==> config.mk <==
export PLATFORM = asap7
export DESIGN_NAME = fetch_sequencer_flat
export DESIGN_NICKNAME = d
export VERILOG_FILES = /design/src/rtl/cpu_pkg.sv /design/src/rtl/fetch_sequencer_if.sv /design/src/rtl/pc_reg.sv /design/src/rtl/fetch_sequencer.sv /design/src/flat_wrapper.sv
export SDC_FILE = /design/constraint.sdc
export NUM_CORES = 1
export LEC_CHECK = 0
export BUFFER_PORTS_ARGS = -buffer_cell BUFx2_ASAP7_75t_R
export CAP_MARGIN = 5
export CORE_ASPECT_RATIO = 1.25
export CORE_MARGIN = 1
export CORE_UTILIZATION = 47
export CORNER = BC
export CTS_BUF_LIST = BUFx16f_ASAP7_75t_R
export CTS_CLUSTER_DIAMETER = 10
export DETAILED_ROUTE_END_ITERATION = 16
export PLACE_DENSITY = 0.78
export SYNTH_ARGS = -nofsm -noshare
export SYNTH_HDL_FRONTEND = slang
export SYNTH_SLANG_ARGS = --single-unit
==> constraint.sdc <==
# times in ps, capacitances in fF
create_clock -name clock -period 178 [get_ports clock]
set_input_delay 26.7 -clock clock [delete_from_list [all_inputs] [get_ports clock]]
set_output_delay 26.7 -clock clock [all_outputs]
set_load 0.5 [all_outputs]
==> src/rtl/cpu_pkg.sv <==
// Shared definitions for the 8-bit CPU control path.
// Holds the sequencer state encoding and the opcode constants that the
// fetch sequencer and the execute datapath both decode.
package cpu_pkg;

  typedef enum logic [2:0] {
    IDLE,
    FETCH,
    DECODE,
    OPER,
    EXEC,
    HALT
  } state_t;

  // Opcode lives in the top three bits of the instruction register.
  localparam logic [2:0] OP_HLT = 3'b000;
  localparam logic [2:0] OP_JMP = 3'b110;
  localparam logic [2:0] OP_BRZ = 3'b111;

endpackage

==> src/rtl/fetch_sequencer_if.sv <==
// Bus bundle between the fetch sequencer, program memory and the datapath.
//   mem_req/mem_addr   : program-memory read request and address
//   mem_ack/mem_rdata  : read completion and data (valid when mem_ack=1)
//   ir_out/exec_valid  : instruction offered to the execute datapath
//   exec_ready         : datapath accepts/completes the instruction
// master = sequencer side, slave = memory/datapath side.
interface fetch_sequencer_if #(
  parameter int WIDTH = 8
) ();

  logic             mem_req;
  logic [WIDTH-1:0] mem_addr;
  logic             mem_ack;
  logic [WIDTH-1:0] mem_rdata;
  logic [WIDTH-1:0] ir_out;
  logic             exec_valid;
  logic             exec_ready;

  modport master (
    output mem_req, mem_addr, ir_out, exec_valid,
    input  mem_ack, mem_rdata, exec_ready
  );

  modport slave (
    input  mem_req, mem_addr, ir_out, exec_valid,
    output mem_ack, mem_rdata, exec_ready
  );

endinterface

==> src/rtl/pc_reg.sv <==
// Program counter register.
//   i_clk  : clock
//   i_rst  : synchronous active-high reset, loads RESET_VEC
//   i_load : load i_d (has priority over i_incr)
//   i_incr : increment by one, wrapping modulo 2^WIDTH
//   i_d    : value to load
//   o_q    : current PC
module pc_reg #(
  parameter int               WIDTH     = 8,
  parameter logic [WIDTH-1:0] RESET_VEC = '0
) (
  input  logic             i_clk,
  input  logic             i_rst,
  input  logic             i_load,
  input  logic             i_incr,
  input  logic [WIDTH-1:0] i_d,
  output logic [WIDTH-1:0] o_q
);

  logic [WIDTH-1:0] r_pc;

  always_ff @(posedge i_clk) begin
    if (i_rst)       r_pc <= RESET_VEC;
    else if (i_load) r_pc <= i_d;
    else if (i_incr) r_pc <= r_pc + 1'b1;
  end

  assign o_q = r_pc;

endmodule

==> src/rtl/fetch_sequencer.sv <==
// Control FSM of the 8-bit CPU: fetches instructions, decodes the opcode,
// fetches operands for JMP/BRZ, hands ALU instructions to the datapath and
// stops on HLT. Owns the PC (via pc_reg), changed only by increment or load.
//   clock, reset : clock and synchronous active-high reset
//   run          : start/continue, sampled at instruction boundaries
//   zero_flag    : datapath Z flag, used by BRZ
//   bus          : memory read port and execute handshake (master side)
//   pc_out       : current PC
//   halted       : HLT executed; only reset leaves this state
//   busy         : sequencer neither idle nor halted
module fetch_sequencer
  import cpu_pkg::*;
#(
  parameter int               WIDTH     = 8,
  parameter logic [WIDTH-1:0] RESET_VEC = '0
) (
  input  logic                clock,
  input  logic                reset,
  input  logic                run,
  input  logic                zero_flag,
  fetch_sequencer_if.master   bus,
  output logic [WIDTH-1:0]    pc_out,
  output logic                halted,
  output logic                busy
);

  state_t           r_state;
  state_t           w_state_nxt;
  logic [WIDTH-1:0] r_ir;
  logic             r_mem_req;
  logic             r_exec_valid;
  logic             r_halted;
  logic             r_busy;
  logic [WIDTH-1:0] w_pc;
  logic             w_pc_load;
  logic             w_pc_incr;
  logic             w_ir_load;
  logic             w_ack;
  logic [2:0]       w_opcode;

  // An ack only counts while a request is actually outstanding.
  assign w_ack    = r_mem_req & bus.mem_ack;
  assign w_opcode = r_ir[WIDTH-1 -: 3];

  always_comb begin
    w_state_nxt = r_state;
    w_pc_load   = 1'b0;
    w_pc_incr   = 1'b0;
    w_ir_load   = 1'b0;
    case (r_state)
      IDLE:   if (run) w_state_nxt = FETCH;
      FETCH:  if (w_ack) begin
                w_ir_load   = 1'b1;
                w_pc_incr   = 1'b1;
                w_state_nxt = DECODE;
              end
      DECODE: case (w_opcode)
                OP_HLT:         w_state_nxt = HALT;
                OP_JMP, OP_BRZ: w_state_nxt = OPER;
                default:        w_state_nxt = EXEC;
              endcase
      // Only JMP and BRZ reach OPER, so anything that is not BRZ is a JMP.
      OPER:   if (w_ack) begin
                if ((w_opcode != OP_BRZ) || zero_flag) w_pc_load = 1'b1;
                else                                   w_pc_incr = 1'b1;
                w_state_nxt = run ? FETCH : IDLE;
              end
      EXEC:   if (bus.exec_ready) w_state_nxt = run ? FETCH : IDLE;
      HALT:   w_state_nxt = HALT;
      default: w_state_nxt = IDLE;
    endcase
  end

  // Outputs are registered by decoding the next state, so they line up with
  // the state they describe without any input-to-output combinational path.
  always_ff @(posedge clock) begin
    if (reset) begin
      r_state      <= IDLE;
      r_ir         <= '0;
      r_mem_req    <= 1'b0;
      r_exec_valid <= 1'b0;
      r_halted     <= 1'b0;
      r_busy       <= 1'b0;
    end else begin
      r_state      <= w_state_nxt;
      if (w_ir_load) r_ir <= bus.mem_rdata;
      r_mem_req    <= (w_state_nxt == FETCH) || (w_state_nxt == OPER);
      r_exec_valid <= (w_state_nxt == EXEC);
      r_halted     <= (w_state_nxt == HALT);
      r_busy       <= (w_state_nxt != IDLE) && (w_state_nxt != HALT);
    end
  end

  pc_reg #(
    .WIDTH     (WIDTH),
    .RESET_VEC (RESET_VEC)
  ) u_pc (
    .i_clk  (clock),
    .i_rst  (reset),
    .i_load (w_pc_load),
    .i_incr (w_pc_incr),
    .i_d    (bus.mem_rdata),
    .o_q    (w_pc)
  );

  assign bus.mem_req    = r_mem_req;
  assign bus.mem_addr   = w_pc;
  assign bus.ir_out     = r_ir;
  assign bus.exec_valid = r_exec_valid;
  assign pc_out         = w_pc;
  assign halted         = r_halted;
  assign busy           = r_busy;

endmodule

==> src/flat_wrapper.sv <==
// flat-port wrapper written by rule: the top's interface ports become plain ports
module fetch_sequencer_flat import cpu_pkg::*;
#(
  parameter int               WIDTH     = 8,
  parameter logic [WIDTH-1:0] RESET_VEC = '0
)
  (clock, reset, run, zero_flag, pc_out, halted, busy, bus_mem_req, bus_mem_addr, bus_ir_out, bus_exec_valid, bus_mem_ack, bus_mem_rdata, bus_exec_ready);
  fetch_sequencer_if #(.WIDTH(WIDTH)) bus_i ();
  input  logic clock;
  input  logic reset;
  input  logic run;
  input  logic zero_flag;
  output logic [WIDTH-1:0] pc_out;
  output logic halted;
  output logic busy;
  output wire logic [$bits(bus_i.mem_req)-1:0] bus_mem_req;
  output wire logic [$bits(bus_i.mem_addr)-1:0] bus_mem_addr;
  output wire logic [$bits(bus_i.ir_out)-1:0] bus_ir_out;
  output wire logic [$bits(bus_i.exec_valid)-1:0] bus_exec_valid;
  input wire logic [$bits(bus_i.mem_ack)-1:0] bus_mem_ack;
  input wire logic [$bits(bus_i.mem_rdata)-1:0] bus_mem_rdata;
  input wire logic [$bits(bus_i.exec_ready)-1:0] bus_exec_ready;
  assign bus_mem_req = bus_i.mem_req;
  assign bus_mem_addr = bus_i.mem_addr;
  assign bus_ir_out = bus_i.ir_out;
  assign bus_exec_valid = bus_i.exec_valid;
  assign bus_i.mem_ack = bus_mem_ack;
  assign bus_i.mem_rdata = bus_mem_rdata;
  assign bus_i.exec_ready = bus_exec_ready;
  fetch_sequencer #(.WIDTH(WIDTH), .RESET_VEC(RESET_VEC)) u_core (.clock(clock), .reset(reset), .run(run), .zero_flag(zero_flag), .bus(bus_i), .pc_out(pc_out), .halted(halted), .busy(busy));
endmodule
== Yosys cells after proc, flatten, opt, wreduce, memory -nomap -nowiden ==
Index checks and enable logic that the tools add are counted.

* Register bits after elaboration: 23
* Output and inout port bits: 28

* $add $sub $neg: 1
* Eq/ne operators: 13
* Muxes and demuxes: 17
* Bitwise operators: 1
* Reductions and logical operators: 8

{| class="wikitable"
|+ Operator list
! cell !! number
|-
| $eq A3 B3 Y1 const B || 6
|-
| $pmux W3 S6 || 1
|-
| $mux W8 || 2
|-
| $mux W3 || 4
|-
| $eq A3 B2 Y1 const B || 3
|-
| $add A8 B1 Y8 const B || 1
|-
| $mux W1 || 8
|-
| $eq A3 B1 Y1 const B || 2
|-
| $logic_not A3 Y1 || 2
|-
| $ne A3 B3 Y1 const B || 2
|-
| $pmux W3 S2 || 1
|-
| $reduce_bool A3 Y1 || 1
|-
| $logic_or A1 B1 Y1 || 2
|-
| $pmux W1 S2 || 1
|-
| $reduce_bool A2 Y1 || 1
|-
| $reduce_or A2 Y1 || 1
|-
| $and A1 B1 Y1 || 1
|-
| $logic_and A1 B1 Y1 || 1
|}

== Longest topological paths before layout ==
* Word-level depth: 7
* Mapped depth: 7

== Hierarchy ==
Synthesis repeated with hierarchy kept, for this count alone.

* Cell total of the unflattened synthesis: 150
* Area, all modules: 18.138 µm²

{| class="wikitable"
|+ Modules (own cells, without submodules)
! module !! times used !! cells each !! area each (µm²) !! seq. area each (µm²)
|-
| fetch_sequencer || 1 || 90 || 10.906 || 4.374
|-
| pc_reg || 1 || 60 || 7.232 || 2.333
|}

== Worst setup path before layout ==
No wires, ideal clock.

* Kind: reg2reg
* Start: register u_core.r_ir[7] (netlist: u_core.bus.ir_out[7])
* End: register u_core.u_pc.r_pc[4] (netlist: u_core.u_pc.o_q[4])
* Arrival: 169.6 ps
* Required time: 162.9 ps
* Setup slack: -6.7 ps
* Cell stages (with the launch flop): 8
* Cells stage by stage: DFFHQNx1 -> OR4x1 -> AND4x2 -> BUFx6f -> NAND2x2 -> BUFx6f -> AND4x1 -> OA31x2

* Cells in the longest elaborated chain, start to end: 6
* Elaborated cells on any way between the ends: 10
* Those cells by class: 1 x eq/ne; 7 x mux; 2 x reduce/logical

{| class="wikitable"
|+ RTL lines
! item !! line !! source
|-
| start: declaration || fetch_sequencer.sv:29 || <nowiki>logic [WIDTH-1:0] r_ir;</nowiki>
|-
| start signal: assignment || fetch_sequencer.sv:86 || <nowiki>if (w_ir_load) r_ir <= bus.mem_rdata;</nowiki>
|-
| $ne A3 B3 Y1 * || fetch_sequencer.sv:64 || <nowiki>if ((w_opcode != OP_BRZ) || zero_flag) w_pc_load = 1'b1;</nowiki>
|-
| $logic_or A1 B1 Y1 * || fetch_sequencer.sv:64 ||
|-
| $mux W1 || fetch_sequencer.sv:64 ||
|-
| $mux W1 || fetch_sequencer.sv:63 || <nowiki>OPER: if (w_ack) begin</nowiki>
|-
| $pmux W1 S2 / $mux W1 (equally long branches) || fetch_sequencer.sv:50 || <nowiki>case (r_state)</nowiki>
|-
| $reduce_bool A2 Y1 (no line) / $mux W8 (equally long branches) || -- ||
|-
| end signal: assignment || pc_reg.sv:24 || <nowiki>else if (i_load) r_pc <= i_d;</nowiki>
|-
| end signal: assignment || pc_reg.sv:25 || <nowiki>else if (i_incr) r_pc <= r_pc + 1'b1;</nowiki>
|-
| end: declaration || pc_reg.sv:20 || <nowiki>logic [WIDTH-1:0] r_pc;</nowiki>
|}

Mark *: on every way between the ends. The rest lies on a longest branch, timed or not.
A chain may end at the register's enable or synchronous reset.

== Final worst setup path ==
* Start: register u_core.r_state[0]
* End: register u_core.u_pc.r_pc[5] (netlist: u_core.u_pc.o_q[5])

* Cells in the longest elaborated chain, start to end: 3
* Elaborated cells on any way between the ends: 6
* Those cells by class: 2 x eq/ne; 3 x mux; 1 x reduce/logical

{| class="wikitable"
|+ RTL lines
! item !! line !! source
|-
| start: declaration || fetch_sequencer.sv:27 || <nowiki>state_t r_state;</nowiki>
|-
| start signal: assignment || fetch_sequencer.sv:85 || <nowiki>r_state <= w_state_nxt;</nowiki>
|-
| $eq A3 B2 Y1 / $eq A3 B1 Y1 (equally long branches) || fetch_sequencer.sv:50 ||
|-
| $pmux W1 S2 / $mux W1 (equally long branches) || fetch_sequencer.sv:50 ||
|-
| $reduce_bool A2 Y1 (no line) / $mux W8 (equally long branches) || -- ||
|}

Several ways; a longest one is shown, not always the timed one.

==> summary.md <==
| Metric | Value |
|---|---|
| Status | `finished clean` |
| GRT Util Overall | `0.0689` |
| H-Tree Depth | `1` |
| Critical path's top delay family | `simple AND/OR/NAND/NOR gates` |
| Period utilisation layout | `0.945` |
| Clock Skews | `between 1.5 and 2 ps` |
| DP Wirelength | `309 um` |
| Worst-path cell chain | `INVx1, AND4x2, BUFx3, AND3x1, AO21x1, AO32x1` |
| Total gr overflow | `0` |
| Total CTS buffers | `3` |
| Register area share after synthesis | `0.365` |
| Total wire length | `approximately 380 um` |
| Number of cells on the critical path | `6` |
| Wire length on M2 | `129 um` |
| Commonest non-fill, non-tap cell in the layout | `BUFx2` |
| Flop pwr share | `0.419` |
| FF-to-FF Start | `u_core.r_state[0]` |
| Die ar. | `a little under 70 um^2` |
| Critical setup path kind | `flop to flop` |
| Vias in the first global route | `1504` |
| Sw frac | `0.212` |
| VDD IR max | `approximately 19 mV` |
| Initial DRC count | `26` |
| Number of detailed-route iterations in the first pass | `3` |
| RePlAce Congestion | `slightly above 0.5` |
| Clock Latency Late Sink | `about 29 ps` |
| Slowest stage delay, CP | `a little over 40 ps` |
| # resized after CTS | `0` |
| Mapped Avg Cell Area | `between 0.1 and 0.15 um^2` |
| Cells on worst reg2reg path | `6` |
| Clock transition at path regs | `9 ps` |
| Internal power | `around 0.39 mW` |
| M3 WL post-DR | `about 200 um` |
| Number of hold buffers added after CTS | `0` |
| CTS tree | `built` |
| Routed vias | `~1500` |
| First-pass GRT wire length | `around 620 um` |
| Initial core utilization | `0.489` |
| Area added between synthesis and finish | `27.4%` |
| Yosys warnings | `1` |
| Asr flop ratio synth | `0` |
| Placed Cells | `239` |
| RSZ-0062 raised after global routing | `no` |
| Port Buf Inserts | `41` |
| Seq cells post-synth | `23` |
| Via/cell ratio | `between 6 and 7` |
| Largest net degree at the start of global routing | `20` |
| Commonest cells after routing, fill and taps aside | `41 x BUFx2, 25 x INVx1, 23 x DFFHQNx1` |
| Logic pwr share | `0.122` |
| Worst setup endpoint | `u_core.u_pc.o_q[5]` |
| WP data arrival | `188 ps` |
| Die H | `between 8 and 9 um` |
| CP Data Required Time | `a little under 200 ps` |
| Rows | `25` |
| Number of I/O pins | `42` |
| Crit path max fanout | `4` |
| Worst setup startpoint | `u_core.r_state[0]` |
| Clk sink count | `23` |
| Worst reg2reg path endpoint | `u_core.u_pc.o_q[5]` |
| Setup WS post-layout | `9.81 ps` |
| Max-Cap Viols | `0` |
| Main flop type after synthesis | `DFFHQNx1` |
| Core area | `around 38 um^2` |
| Setup Fix Bufs, Post-CTS | `0` |
| Part of the power in the clock network | `0.459` |
| Routed WL per cell | `roughly 1.5 um` |
| Worst setup SP type | `flop` |
| P per Cell Area | `approximately 21000 nW/um^2` |
| Fin cells | `243` |
| Layout cell share with drive strength beyond 1 | `0.466` |
| M4 WL | `32 um` |
| R2R setup slack | `10 ps` |
| Die X | `7.59 um` |
| Final hold violations | `0` |
| # setup viols final | `0` |
| Diode count | `0` |
| Worst path slowest cell | `DFFHQNx1` |
| Root Driver | `BUFx16f` |
| Worst Tran Pin Value | `78.2 ps` |
| CP endpoint kind | `flop` |
| Syn Inst Count | `~150` |
| Hold Crit Class | `input port to flop` |
| Setup slack after placement | `~6.1 ps` |
| Syn Std Cell Area | `~18 um^2` |
| WP buf/inv | `2` |
| Syn_nets | `167` |
| # nets final | `between 200 and 250` |
| Min Tclk post-route | `168 ps` |
| Max-slew violations | `0` |
| Post-route ant nets | `0` |
| Static Leak | `around 16 nW` |
| Relative max-transition margin | `0.756` |
| FMAX | `5950 MHz` |
| Yosys cell types | `25` |
| Net Sw Power | `0.106 mW` |
| DR DRC count | `0` |
| Longest Clk Path Bufs | `2` |
flip-flops by register name (all words and copies together) (netlist names):
| signal | cells |
|---|---|
| u_core.bus.ir_out | 8 |
| u_core.u_pc.o_q | 8 |
| u_core.r_state | 3 |
| u_core.bus.exec_valid | 1 |
| u_core.bus.mem_req | 1 |
| u_core.busy | 1 |
| u_core.halted | 1 |
cells in the mapped netlist, drive strengths merged, types with 2 or more instances:
library cell   n  share of area
BUF           15          0.071
OR3            3          0.014
NOR2           6          0.029
OA21           3          0.017
OA211         12          0.076
AND2           9          0.043
DFFHQN        23           0.37
AO21          18          0.086
INV           26          0.063
OA31           2          0.024
AND3           8          0.038
NAND2          2          0.013
OAI21          2          0.013
AO32          10          0.063
OR4            3          0.017
AND4           2          0.012
OR2            5          0.024
cell type report:
| type | instances | area [um^2] |
|---|---|---|
| clock buffer | 3 | 0.962 |
| clock inverter | 1 | 0.0583 |
| fill | 217 | 14.1 |
| inverter | 26 | 1.15 |
| multi-input combinational | 89 | 9.20 |
| sequential | 23 | 6.71 |
| tap | 50 | 1.46 |
| timing repair buffer | 51 | 3.86 |
cells by family after synthesis:
logic type / Yosys count / synth area share
AOI/OAI and AO/OA: 49 / 0.294
xor gates and xnor gates: 1 / 0.00873
buffers and inverters: 41 / 0.134
DFF: 23 / 0.365
and+or+nand+nor: 39 / 0.198
power groups by stage:
stage | clock network (mW) | registers [mW] | logic (mW)
after CTS | 0.230 | 0.209 | 0.0611
after global routing | 0.236 | 0.209 | 0.0636
final | 0.229 | 0.209 | 0.0608
after global placement | 0 | 0.214 | 0.0597
after detailed placement | 0 | 0.214 | 0.0606
after floorplan | 0 | 0.215 | 0.0398
stage by stage:
| stage | instance area, um^2 | hold WS [ps] | TNS (ps) | util | power, mW |
|---|---|---|---|---|---|
| after global placement | 22.4 | 42.4 | 0 | 0.596 | 0.274 |
| after CTS | 23.4 | 12.5 | 0 | 0.623 | 0.501 |
| final | 23.4 | 12.6 | 0 | 0.623 | 0.499 |
| after global routing | 23.4 | 12.6 | 0 | 0.623 | 0.508 |
| after detailed placement | 22.4 | 43.2 | 0 | 0.596 | 0.275 |
| after floorplan | 18.4 | 22.7 | -8.78 | - | 0.255 |
worst min path at each step:
stage               slack (ps)  cells past startpoint   from                 end
detailed placement          43                      2  reset  u_core.bus.mem_req
global route                13                      2  reset   u_core.r_state[0]
CTS                         13                      2  reset  u_core.bus.mem_req
floorplan                   23                      1  reset  u_core.bus.mem_req
finish                      13                      2  reset   u_core.r_state[0]
global placement            42                      2  reset  u_core.bus.mem_req
layer usage:
| layer | global-route usage | vias up | share of wire |
|---|---|---|---|
| M1 | - | 603 | - |
| M2 | 0.128 | 801 | 0.34 |
| M3 | 0.156 | 86 | 0.52 |
| M4 | 0.0272 | 22 | 0.085 |
| M5 | 0.0206 | 0 | 0.045 |
| M6 | 0 | 0 | 0 |
| M7 | 0 | - | 0 |
(Power assumes the default switching activity.)
